[config.mk]
export PLATFORM = ihp-sg13g2
export DESIGN_NAME = tetron_cell_locator
export DESIGN_NICKNAME = d
export VERILOG_FILES = /design/src/rtl/tetris_pkg.sv /design/src/rtl/tetron_cell_locator.sv
export SDC_FILE = /design/constraint.sdc
export NUM_CORES = 1
export LEC_CHECK = 0
export BUFFER_PORTS_ARGS = -buffer_cell sg13g2_buf_2
export CORE_ASPECT_RATIO = 0.5
export CORE_MARGIN = 35
export CORE_UTILIZATION = 25
export DETAILED_ROUTE_END_ITERATION = 12
export PLACE_DENSITY = 0.44
export RECOVER_POWER = 100
export SYNTH_ARGS = -nofsm -noshare
export SYNTH_HDL_FRONTEND = slang
export SYNTH_SLANG_ARGS = --single-unit
[constraint.sdc]
create_clock -name vclk -period 2.8
set_clock_uncertainty 0.15 [all_clocks]
set_input_delay 0.14 -clock vclk [all_inputs]
set_output_delay 0.14 -clock vclk [all_outputs]
set_load 0.01 [all_outputs]
[src/rtl/tetris_pkg.sv]
// Shared board geometry defaults, FSM state and cell classification types
// for the tetron collision checker.
package tetris_pkg;

  localparam int BOARD_W_DEF = 10;
  localparam int BOARD_H_DEF = 20;
  localparam int OFS_W_DEF   = 5;
  localparam int COORD_W     = 7;
  localparam int ADDR_W      = 8;
  localparam int NUM_BLK     = 4;

  typedef enum logic [1:0] {
    IDLE  = 2'd0,
    CHECK = 2'd1,
    WAIT  = 2'd2,
    DONE  = 2'd3
  } state_t;

  typedef enum logic [1:0] {
    IN    = 2'd0,
    ABOVE = 2'd1,
    OUT   = 2'd2
  } cell_cls_t;

endpackage

[src/rtl/tetron_cell_locator.sv]
// Combinational: absolute coordinates of one block, its bounds class and
// its linear board index. Offsets narrower than COORD_W are sign-extended.
module tetron_cell_locator
  import tetris_pkg::*;
#(
  parameter int BOARD_W = BOARD_W_DEF,
  parameter int BOARD_H = BOARD_H_DEF,
  parameter int OFS_W   = OFS_W_DEF
) (
  input  logic [4:0]        row,
  input  logic [3:0]        col,
  input  logic [OFS_W-1:0]  voffset,
  input  logic [OFS_W-1:0]  hoffset,
  output cell_cls_t         cls,
  output logic [ADDR_W-1:0] idx
);

  localparam logic signed [COORD_W-1:0] W_S = COORD_W'(BOARD_W);
  localparam logic signed [COORD_W-1:0] H_S = COORD_W'(BOARD_H);

  logic signed [COORD_W-1:0] abs_row;
  logic signed [COORD_W-1:0] abs_col;
  logic [15:0]               lin;

  // 7-bit signed sums cannot overflow: row<=31, col<=15, offsets within +/-32.
  always_comb begin
    abs_row = $signed({2'b00, row}) +
              $signed({{(COORD_W-OFS_W){voffset[OFS_W-1]}}, voffset});
    abs_col = $signed({3'b000, col}) +
              $signed({{(COORD_W-OFS_W){hoffset[OFS_W-1]}}, hoffset});
  end

  always_comb begin
    lin = 16'(abs_row[COORD_W-1:0]) * 16'(BOARD_W) + 16'(abs_col[COORD_W-1:0]);
    idx = lin[ADDR_W-1:0];
  end

  // Side walls and floor win over "above": a block off the side is a hit
  // even if it is also above the board.
  always_comb begin
    if (abs_col[COORD_W-1] || (abs_col >= W_S) || (abs_row >= H_S)) begin
      cls = OUT;
    end else if (abs_row[COORD_W-1]) begin
      cls = ABOVE;
    end else begin
      cls = IN;
    end
  end

endmodule

## After elaboration in Yosys (flattened, before gate mapping)

Index checks and enable logic that the tools add are counted.

| cells by class | value |
|---|---|
| add/subtract/negate cells | 3 |
| multipliers | 1 |
| $lt $le $gt $ge | 2 |
| mux-type cells | 2 |
| reductions and logical operators | 2 |

Operators with widths:

| cell | count |
|---|---|
| adder 8 x 7 -> 8 bit | 1 |
| adder 6 x 5 -> 7 bit | 1 |
| >= comparator 7 x 6 -> 1 bit, second input constant | 1 |
| multiplier 7 x 3 -> 7 bit, second input constant | 1 |
| adder 5 x 5 -> 6 bit | 1 |
| >= comparator 6 x 5 -> 1 bit, second input constant | 1 |
| logical OR 1 bit | 2 |
| 2-to-1 mux 2 bit | 1 |
| 2-to-1 mux 1 bit | 1 |

| word-level totals | value |
|---|---|
| bits in registers | 0 |
| input port bits | 19 |
| output and inout port bits | 10 |

## Logic depth before layout (Yosys ltp)

Gate-level depths: netlist of the first run.

| depth | value |
|---|---|
| word-level depth | 5 |
| mapped depth | 12 |
| depth with buffers taken out | 10 |

## Worst setup path before layout of the first run

OpenSTA, ideal clock, no wires.

| path | value |
|---|---|
| path type | input-to-output |
| start point | input voffset[0] |
| end point | output idx[7] |
| arrival | 1.606 ns |
| required time | 2.510 ns |
| path slack | 0.904 ns |
| stages on the path | 12 |
| buffers on the path | 2 |
| cell sequence | buf_8 -> a21o_1 -> a221oi_1 -> buf_4 -> nand3b_1 -> nand4_1 -> and2_1 -> mux2_1 -> a21oi_1 -> o21ai_1 -> nand4_1 -> xnor2_1 |

| on the way | value |
|---|---|
| longest elaborated chain between the ends | 3 |

RTL lines:

| item | RTL line | RTL |
|---|---|---|
| start: declaration | tetron_cell_locator.sv:12 | `input logic [OFS_W-1:0] voffset,` |
| adder 6 x 5 -> 7 bit | tetron_cell_locator.sv:27 | `abs_row = $signed({2'b00, row}) +` |
| multiplier 7 x 3 -> 7 bit | tetron_cell_locator.sv:34 | `lin = 16'(abs_row[COORD_W-1:0]) * 16'(BOARD_W) + 16'(abs_col[COORD_W-1:0]);` |
| adder 8 x 7 -> 8 bit | tetron_cell_locator.sv:34 |  |
| end: declaration | tetron_cell_locator.sv:15 | `output logic [ADDR_W-1:0] idx` |

Every way passes these cells.

## Worst setup path after layout of the first run

| path | value |
|---|---|
| start point | input row[2] |
| end point | output idx[7] |

| on the way | value |
|---|---|
| longest elaborated chain between the ends | 3 |

RTL lines:

| item | RTL line | RTL |
|---|---|---|
| start: declaration | tetron_cell_locator.sv:10 | `input logic [4:0] row,` |
| adder 6 x 5 -> 7 bit | tetron_cell_locator.sv:27 |  |
| multiplier 7 x 3 -> 7 bit | tetron_cell_locator.sv:34 |  |
| adder 8 x 7 -> 8 bit | tetron_cell_locator.sv:34 |  |

Every way passes these cells.

==> insert_results.sql, run 1 <==
INSERT INTO impl_metrics (metric_group, metric, value, unit) VALUES
('timing', 'setup_ws', '399.8', 'ps'),
('floorplanning', 'initial_utilization', '26.46', '%'),
('final_layout', 'clkbuf_count', '0', ''),
('power_and_ir_drop', 'combinationalPowerShare', '99.9', '%'),
('floorplanning', 'dieWidth', '197.8', 'um'),
('final_layout', 'seqCellArea', '0', 'um2'),
('global_routing', 'vias_in_the_first_global_route', '1402', ''),
('timing', 'finalCriticalPeriod', '2400', 'ps'),
('timing', 'max_slew_margin', '79.74', '%'),
('placed_design', 'dp.cells', '227', ''),
('setup_path', 'timing.critical_path.max_delay_family', 'simple AND/OR/NAND/NOR gates', ''),
('setup_path', 'critical_path.max_stage_delay', '340', 'ps'),
('timing', 'final_hold_viol_count', '0', ''),
('setup_path', 'end_kind', 'output port', ''),
('floorplanning', 'rows', '16', ''),
('timing', 'grt_setup_unrepaired', 'false', ''),
('timing', 'final.setup.tns', '0', 'ps'),
('routing', 'postRouteWirelength', '5.084', 'mm'),
('power_and_ir_drop', 'power.sequential.total', '0', 'mW'),
('routing', 'route.detailed.wl_per_inst', '22.40', 'um'),
('power_and_ir_drop', 'irDropWorstVdd', '1.581', 'mV'),
('global_routing', 'congestion_overflow_gr', '0', ''),
('synth', 'synthDominantAreaCellType', 'xnor2_1', ''),
('synth', 'dominant_combinational_cell_family_by_area_after_synthesis', 'simple AND/OR/NAND/NOR gates', ''),
('timing', 'worst_hold_slack', '336.9', 'ps'),
('synth', 'post_synth_num_cell_types', '26', ''),
('floorplanning', 'n_tap_cell', '0', ''),
('status', 'status', 'finished clean', ''),
('power_and_ir_drop', 'sw_ratio', '57.41', '%'),
('placed_design', 'dp_hpwl', '4.469', 'mm'),
('setup_path', 'timing.critical_path.from_type', 'primary input', ''),
('routing', 'route.vias.total', '1357', ''),
('timing', 'max_freq', '416.6', 'MHz'),
('synth', 'post_synth_and_or_nand_nor_area_fraction', '37.57', '%'),
('setup_path', 'worstSetupPathType', 'primary input to output port', ''),
('timing', 'timing.final.setup_violations', '0', ''),
('setup_path', 'worst-endpoint-required', '2510', 'ps'),
('routing', 'drt-initial-drc-count', '54', ''),
('global_routing', 'grt_antenna_before_repair', '0', ''),
('clock_tree', 'cts.repair_timing.setup_buffer_count', '0', ''),
('routing', 'vias_per_cell', '5.978', ''),
('final_layout', 'layout-drive-gt1-share', '9.251', '%'),
('synth', 'synth_top_area_share', '14.21', '%'),
('power_and_ir_drop', 'post-layout-total-power', '0.2837', 'mW'),
('setup_path', 'critical_path.n_buffers_inverters', '2', ''),
('global_routing', 'grtUsageTotal', '2.415', '%'),
('placed_design', 'detailedPlace.worstSlack', '461.5', 'ps'),
('final_layout', 'mostFrequentLayoutCell', 'nand2_1', ''),
('placed_design', 'i_o_buffers', '29', ''),
('setup_path', 'data_arrival_time_of_the_critical_path', '2110', 'ps'),
('synth', 'post_synth_mux_area_share', '4.441', '%'),
('placed_design', 'global_placer_s_final_weighted_congestion', '0.4944', ''),
('setup_path', 'critPathSlowestCell', 'nor3_1', ''),
('final_layout', 'area_growth_syn_to_layout', '9.858', '%'),
('final_layout', 'sequential_cell_total', '0', ''),
('global_routing', 'grt_first_pass_wirelength', '8.006', 'mm'),
('synth', 'syn-cell-area', '2043', 'um2'),
('power_and_ir_drop', 'maxPowerGroup', 'combinational cells', ''),
('final_layout', 'total_nets_final', '248', ''),
('synth', 'syn-mean-instance-area', '10.32', 'um2'),
('floorplanning', 'die-area', '26500', 'um2'),
('floorplanning', 'coreArea', '7722', 'um2'),
('clock_tree', 'postCtsHoldBufs', '0', ''),
('floorplanning', 'die_y', '133.9', 'um'),
('final_layout', 'final_cell_area', '2244', 'um2'),
('synth', 'synth.area.top_cells', 'xnor2_1, xor2_1, o21ai_1, a21oi_1, nand2_1', ''),
('final_layout', 'utilization', '29.06', '%'),
('setup_path', 'crit_chain', 'buf_1, xor2_1, nor3_1, or3_1, nand4_1, and2_1, mux2_1, a21oi_1, o21ai_1, nand4_1, xnor2_1, buf_1', ''),
('final_layout', 'n_fill_cell', '585', ''),
('timing', 'timing.final.crit_share', '85.72', '%'),
('timing', 'fanout_violations', '0', '');
==> synth_stat cells <==
cell      number
a21o_1         4
a21oi_1       18
a221oi_1       6
a22oi_1        6
and2_1         7
and3_1         1
buf_1          4
buf_2          2
buf_4          1
buf_8          2
inv_1          9
mux2_1         5
nand2_1       22
nand2b_1       5
nand3_1       11
nand3b_1       3
nand4_1        6
nor2_1        17
nor2_2         2
nor2b_1        2
nor3_1         5
o21ai_1       20
or2_1          4
or3_1          3
xnor2_1       20
xor2_1        13
==> layout make-up <==
type	instances	area share, %
Inverter	9	2.183
Multi-Input combinational cell	180	83.99
Timing Repair Buffer	38	13.82
==> power groups by stage <==
| stage | Sequential, mW | Combinational [mW] | Clock, mW |
|---|---|---|---|
| after floorplan | 0 | 0.207 | 0 |
| after global placement | 0 | 0.302 | 0 |
| after detailed placement | 0 | 0.303 | 0 |
| after CTS | 0 | 0.305 | 0 |
| after global routing | 0 | 0.322 | 0 |
==> worst paths after layout <==
path                  startpoint     end  slack [ps]  depth (start not counted)
worst max-delay path      row[2]  idx[7]         400                         12
worst min-delay path  hoffset[0]  idx[0]         340                          3
==> layer usage <==
layer   vias up  wire [um]  global-route usage (%)
Metal5        -          0                       0
Metal4        0         22                       0
Metal3       10       2509                   4.503
Metal2      599       2552                   5.218
Metal1      748          -                       -
==> worst min-delay path: stages <==
cell and delay, ps:
buf_2 60, xor2_1 50, buf_1 90
==> cells by family after synthesis <==
family | Yosys count
simple gates | 88
compound gates | 54
xor+xnor | 33
buf+inv | 18
mux | 5
Note: power is estimated with default switching activity, not from simulation.
==> inputs of run 2 (changes only) <==
CELL_PAD_IN_SITES_DETAIL_PLACEMENT = 0   (was not set)
CELL_PAD_IN_SITES_GLOBAL_PLACEMENT = 2   (was not set)
PLACE_DENSITY = 0.69   (was 0.44)
REMOVE_ABC_BUFFERS = 1   (was not set)
==> insert_results.sql, run 2 (same netlist as run 1, synthesis figures left out) <==
INSERT INTO impl_metrics (metric_group, metric, value, unit) VALUES
('hold_path', 'min-delay-path-class', 'primary input to output port', ''),
('setup_path', 'worstSetupPathType', 'primary input to output port', ''),
('power_and_ir_drop', 'sequentialPowerShare', '0', '%'),
('placed_design', 'global_placer_s_final_weighted_congestion', '0.5082', ''),
('routing', 'final_antenna_net_count', '0', ''),
('setup_path', 'critical_path.max_stage_delay', '230', 'ps'),
('clock_tree', 'post_cts_resized', '0', ''),
('final_layout', 'seqCellArea', '0', 'um2'),
('placed_design', 'dp_hpwl', '4.431', 'mm'),
('routing', 'number_of_iterations_in_the_first_detailed_routing_pass', '4', ''),
('routing', 'vias_per_cell', '5.824', ''),
('timing', 'max_slew_margin', '82.80', '%'),
('floorplanning', 'coreArea', '7722', 'um2'),
('floorplanning', 'rows', '16', ''),
('hold_path', 'whs_path_depth', '3', ''),
('placed_design', 'dp.cells', '227', ''),
('power_and_ir_drop', 'post-layout-total-power', '0.2826', 'mW'),
('power_and_ir_drop', 'combinationalPowerShare', '99.9', '%'),
('power_and_ir_drop', 'maxPowerGroup', 'combinational cells', ''),
('floorplanning', 'ios', '29', ''),
('final_layout', 'mostFrequentLayoutCell', 'nand2_1', ''),
('run', 'max-cap-violations', '0', ''),
('timing', 'fanout_violations', '0', ''),
('setup_path', 'cp_common_cell', 'buf_1', ''),
('global_routing', 'grt_max_degree', '9', ''),
('setup_path', 'critical_path.n_buffers_inverters', '4', ''),
('global_routing', 'vias_in_the_first_global_route', '1338', ''),
('power_and_ir_drop', 'leakage', '342.1', 'nW'),
('setup_path', 'timing.critical_path.from_type', 'primary input', ''),
('floorplanning', 'die-area', '26500', 'um2'),
('global_routing', 'congestion_overflow_gr', '0', ''),
('power_and_ir_drop', 'power.density', '125.9', 'nW/um2'),
('routing', 'route.detailed.wl_per_inst', '21.90', 'um'),
('power_and_ir_drop', 'power.sequential.total', '0', 'mW'),
('setup_path', 'crit_chain', 'buf_2, buf_1, and3_1, a221oi_1, buf_1, o21ai_1, nand4_1, and2_1, mux2_1, a21oi_1, o21ai_1, nand4_1, xnor2_1, buf_1', ''),
('routing', 'drc', '0', ''),
('final_layout', 'clkbuf_count', '0', ''),
('final_layout', 'final_cell_area', '2244', 'um2'),
('timing', 'grt_setup_unrepaired', 'false', ''),
('routing', 'postRouteWirelength', '4.971', 'mm'),
('floorplanning', 'initial_utilization', '26.46', '%'),
('clock_tree', 'cts.repair_timing.setup_buffer_count', '0', ''),
('placed_design', 'placed_cell_area', '2263', 'um2'),
('setup_path', 'end_kind', 'output port', ''),
('setup_path', 'data_arrival_time_of_the_critical_path', '2120', 'ps'),
('clock_tree', 'postCtsHoldBufs', '0', ''),
('global_routing', 'grt_antenna_before_repair', '0', ''),
('timing', 'final.setup.tns', '0', 'ps'),
('setup_path', 'timing.critical_path.max_delay_family', 'simple AND/OR/NAND/NOR gates', ''),
('final_layout', 'layout-drive-gt1-share', '9.251', '%'),
('final_layout', 'utilization', '29.06', '%'),
('hold_path', 'worstHoldEndpoint', 'idx[0]', ''),
('power_and_ir_drop', 'netSwitchingPower', '0.1620', 'mW'),
('placed_design', 'i_o_buffers', '29', ''),
('status', 'status', 'finished clean', ''),
('timing', 'finalCriticalPeriod', '2411', 'ps'),
('routing', 'drt-initial-drc-count', '63', ''),
('power_and_ir_drop', 'sw_ratio', '57.33', '%'),
('final_layout', 'area_growth_syn_to_layout', '9.858', '%'),
('final_layout', 'antenna-diode-count', '0', ''),
('timing', 'final-max-slew-violation-count', '0', ''),
('final_layout', 'final_cell_count_no_fill', '227', ''),
('floorplanning', 'n_tap_cell', '0', ''),
('final_layout', 'n_fill_cell', '580', ''),
('setup_path', 'critPathSlowestCell', 'nand4_1', ''),
('final_layout', 'sequential_cell_total', '0', ''),
('final_layout', 'mostFrequentLayoutCells', 'nand2_1, xnor2_1, o21ai_1, buf_2, buf_1', ''),
('timing', 'timing.final.crit_share', '86.11', '%'),
('timing', 'worst_pin_slew', '431.2', 'ps'),
('setup_path', 'crit_path_max_fanout', '8', ''),
('timing', 'final_hold_viol_count', '0', ''),
('floorplanning', 'die_y', '133.9', 'um'),
('hold_path', 'worst_hold_startpoint', 'hoffset[0]', ''),
('global_routing', 'grt_first_pass_wirelength', '7.639', 'mm'),
('power_and_ir_drop', 'irDropWorstVdd', '0.9824', 'mV'),
('final_layout', 'total_nets_final', '248', ''),
('timing', 'max_freq', '414.7', 'MHz'),
('setup_path', 'worst-endpoint-required', '2510', 'ps'),
('timing', 'timing.final.setup_violations', '0', ''),
('power_and_ir_drop', 'power_report.internal_total', '0.1202', 'mW'),
('power_and_ir_drop', 'comb-power', '0.282', 'mW'),
('global_routing', 'grtUsageTotal', '2.298', '%'),
('floorplanning', 'dieWidth', '197.8', 'um'),
('routing', 'route.vias.total', '1322', '');
run 2: cell counts in the layout (fill, tap and decap cells not counted):
Identical to the previous run, type by type.
run 2: tightest hold or removal path, stage by stage:
cell	delay, ps
buf_2	60
xor2_1	50
buf_1	90
run 2: how the worst max path moves through the flow:
stage | to | slack, ps | from | depth (start not counted)
global placement | idx[7] | 430 | voffset[0] | 14
CTS | idx[7] | 380 | voffset[0] | 14
floorplan | idx[7] | 780 | row[0] | 9
global route | idx[7] | 200 | voffset[0] | 14
detailed placement | idx[7] | 390 | voffset[0] | 14
finish | idx[7] | 390 | voffset[0] | 14
run 2: power groups by stage:
stage          Clock, mW  Combinational (mW)  Sequential (mW)
5_1_grt                0               0.319                0
4_1_cts                0               0.305                0
3_5_place_dp           0               0.303                0
3_3_place_gp           0               0.302                0
2_1_floorplan          0               0.195                0
run 2: layer usage:
| metal | routed length, um | up-vias | track usage [%] |
|---|---|---|---|
| Metal1 | - | 752 | - |
| Metal2 | 2596 | 568 | 5.035 |
| Metal3 | 2371 | 2 | 4.230 |
| Metal4 | 3 | 0 | 0 |
| Metal5 | 0 | - | 0 |
run 2: final cells by class:
class | count | area [um2] | share of cell area, %
repair buffers | 38 | 310.3 | 13.82
multi-input cells | 180 | 1885 | 83.99
inverters | 9 | 48.99 | 2.183
run 2: through the flow:
step | worst slack [ps] | hold WS, ps
2_1_floorplan | 779.5 | 199.0
6_report | 388.9 | 333.6
3_5_place_dp | 389.7 | 328.4
4_1_cts | 384.6 | 331.5
5_1_grt | 200.8 | 353.6
3_3_place_gp | 429.1 | 327.2
==> inputs of run 3 (changes only) <==
--- a/config.mk
+++ b/config.mk
@@ -7,11 +7,9 @@
 export LEC_CHECK = 0
 export BUFFER_PORTS_ARGS = -buffer_cell sg13g2_buf_2
-export CELL_PAD_IN_SITES_DETAIL_PLACEMENT = 0
-export CELL_PAD_IN_SITES_GLOBAL_PLACEMENT = 2
 export CORE_ASPECT_RATIO = 0.5
 export CORE_MARGIN = 35
 export CORE_UTILIZATION = 25
 export DETAILED_ROUTE_END_ITERATION = 12
-export PLACE_DENSITY = 0.69
+export PLACE_DENSITY = 0.44
 export RECOVER_POWER = 100
 export REMOVE_ABC_BUFFERS = 1
==> constraint.sdc (replaced) <==
create_clock -name vclk -period 2.8
set_clock_uncertainty 0.15 [all_clocks]
set_input_delay 0.7 -clock vclk [all_inputs]
set_output_delay 0.7 -clock vclk [all_outputs]
set_load 0.01 [all_outputs]
==> insert_results.sql, run 3 (same netlist as run 1, synthesis figures left out) <==
INSERT INTO impl_metrics (metric_group, metric, value, unit) VALUES
('setup_path', 'crit_chain', 'buf_16, a21o_1, buf_2, a221oi_1, buf_2, o21ai_1, nand4_1, and2_2, buf_1, a21oi_1, a22oi_1, or3_1, nand4_1, xnor2_1, buf_2', ''),
('setup_path', 'critPathSlowestCell', 'a221oi_1', ''),
('hold_path', 'worstHoldEndpoint', 'idx[0]', ''),
('final_layout', 'antenna-diode-count', '0', ''),
('hold_path', 'min-delay-path-class', 'primary input to output port', ''),
('final_layout', 'total_nets_final', '351', ''),
('floorplanning', 'ios', '29', ''),
('power_and_ir_drop', 'power.sequential.total', '0', 'mW'),
('timing', 'max_freq', '314.2', 'MHz'),
('routing', 'number_of_iterations_in_the_first_detailed_routing_pass', '4', ''),
('timing', 'fanout_violations', '0', ''),
('floorplanning', 'die-area', '26500', 'um2'),
('timing', 'timing.final.setup_violations', '5', ''),
('power_and_ir_drop', 'leakage', '293.2', 'nW'),
('global_routing', 'grt_max_degree', '9', ''),
('routing', 'drt-initial-drc-count', '86', ''),
('floorplanning', 'die_y', '133.9', 'um'),
('routing', 'route.vias.total', '1651', ''),
('routing', 'vias_per_cell', '5.003', ''),
('timing', 'setup_ws', '-382.7', 'ps'),
('routing', 'final_antenna_net_count', '0', ''),
('final_layout', 'layout-drive-gt1-share', '21.52', '%'),
('placed_design', 'dp.cells', '316', ''),
('floorplanning', 'rows', '16', ''),
('final_layout', 'multi_input_comb_area', '1981', 'um2'),
('placed_design', 'global_placer_s_final_weighted_congestion', '0.4926', ''),
('timing', 'final_hold_viol_count', '0', ''),
('setup_path', 'worst-endpoint-required', '1950', 'ps'),
('final_layout', 'n_fill_cell', '525', ''),
('floorplanning', 'initial_utilization', '26.46', '%'),
('setup_path', 'timing.critical_path.from_type', 'primary input', ''),
('final_layout', 'clkbuf_count', '0', ''),
('final_layout', 'seqCellArea', '0', 'um2'),
('power_and_ir_drop', 'combinationalPowerShare', '99.9', '%'),
('global_routing', 'grtUsageTotal', '2.747', '%'),
('power_and_ir_drop', 'sw_ratio', '49.14', '%'),
('setup_path', 'worstSetupPathType', 'primary input to output port', ''),
('setup_path', 'worst_setup_path_startpoint', 'row[0]', ''),
('timing', 'timing.final.crit_share', '113.7', '%'),
('routing', 'route.detailed.wl_per_inst', '17.63', 'um'),
('power_and_ir_drop', 'power_report.internal_total', '0.2019', 'mW'),
('setup_path', 'end_kind', 'output port', ''),
('final_layout', 'mostFrequentLayoutCell', 'buf_1', ''),
('status', 'status', 'finished, violations left', ''),
('routing', 'drc', '0', ''),
('power_and_ir_drop', 'power.density', '121.6', 'nW/um2'),
('global_routing', 'grt_antenna_before_repair', '0', ''),
('final_layout', 'sequential_cell_total', '0', ''),
('power_and_ir_drop', 'maxPowerGroup', 'combinational cells', ''),
('final_layout', 'mostFrequentLayoutCells', 'buf_1, buf_2, xnor2_1, o21ai_1, nand2_1', ''),
('floorplanning', 'n_tap_cell', '0', ''),
('timing', 'grt_setup_unrepaired', 'true', ''),
('global_routing', 'grt_first_pass_wirelength', '9.237', 'mm'),
('setup_path', 'critical_path.max_stage_delay', '200', 'ps'),
('timing', 'final-max-slew-violation-count', '0', ''),
('floorplanning', 'dieWidth', '197.8', 'um'),
('setup_path', 'cp_common_cell', 'buf_2', ''),
('placed_design', 'i_o_buffers', '29', ''),
('clock_tree', 'postCtsHoldBufs', '0', ''),
('hold_path', 'whs_path_depth', '4', ''),
('placed_design', 'dp_hpwl', '4.889', 'mm'),
('timing', 'worst_pin_slew', '196.4', 'ps'),
('status', 'failed_checks', 'negative setup slack', ''),
('power_and_ir_drop', 'comb-power', '0.397', 'mW'),
('setup_path', 'crit_path_max_fanout', '3', ''),
('run', 'max-cap-violations', '0', ''),
('timing', 'finalCriticalPeriod', '3183', 'ps'),
('power_and_ir_drop', 'sequentialPowerShare', '0', '%'),
('global_routing', 'vias_in_the_first_global_route', '1654', ''),
('global_routing', 'congestion_overflow_gr', '0', ''),
('floorplanning', 'coreArea', '7722', 'um2'),
('hold_path', 'worst_hold_startpoint', 'hoffset[0]', ''),
('final_layout', 'final_cell_count_no_fill', '330', ''),
('power_and_ir_drop', 'irDropWorstVdd', '1.400', 'mV'),
('power_and_ir_drop', 'post-layout-total-power', '0.3975', 'mW'),
('power_and_ir_drop', 'netSwitchingPower', '0.1953', 'mW'),
('routing', 'postRouteWirelength', '5.817', 'mm'),
('timing', 'max_slew_margin', '92.17', '%'),
('final_layout', 'area_growth_syn_to_layout', '59.95', '%'),
('setup_path', 'data_arrival_time_of_the_critical_path', '2330', 'ps');
==> run 3: worst max-delay path, delay by kind of cell <==
kind | cells | cell delay (ps)
buffers and inverters | 5 | 450
xor gates and xnor gates | 1 | 120
AOI/OAI and AO/OA | 5 | 600
and+or+nand+nor | 4 | 460
==> run 3: repair_timing <==
| action | CTS | global route |
|---|---|---|
| pin swaps | 16 | 23 |
| setup buffers | 19 | 9 |
| endpoints found under the setup margin | 6 | 7 |
| gates resized for setup | 21 | 24 |
==> run 3: how the worst max path moves through the flow <==
stage	to	slack, ps	cells past startpoint
floorplan	idx[7]	-340	9
global placement	idx[7]	-410	14
detailed placement	idx[7]	-410	15
CTS	idx[7]	-370	15
global route	idx[7]	-540	14
finish	idx[7]	-380	15
==> run 3: power groups by stage <==
stage | clock, mW | combinational, mW | sequential (mW)
after detailed placement | 0 | 0.359 | 0
after global placement | 0 | 0.356 | 0
after floorplan | 0 | 0.195 | 0
after global routing | 0 | 0.442 | 0
after CTS | 0 | 0.394 | 0
==> run 3: cell type report <==
| class | count | area share [%] |
|---|---|---|
| Inverter | 9 | 1.499 |
| Multi-Input combinational cell | 180 | 60.63 |
| Timing Repair Buffer | 141 | 37.87 |
==> run 3: stage by stage <==
stage | setup TNS, ps | utilization [%] | hold slack [ps] | area [um2] | setup slack [ps]
detailed placement | -1366 | 37.90 | 1520 | 2927 | -406.1
global route | -1900 | 42.32 | 1555 | 3268 | -536.2
CTS | -1349 | 41.64 | 1521 | 3215 | -368.7
global placement | -1237 | 37.90 | 1509 | 2927 | -407.6
floorplan | -728.9 | - | 1319 | 1934 | -340.5
finish | -1114 | 42.32 | 1525 | 3268 | -382.7
==> run 3: per-layer routing <==
layer	global-route usage [%]	wire (um)
Metal5	0	0
Metal3	4.594	2529
Metal2	6.613	3250
Metal4	0	37
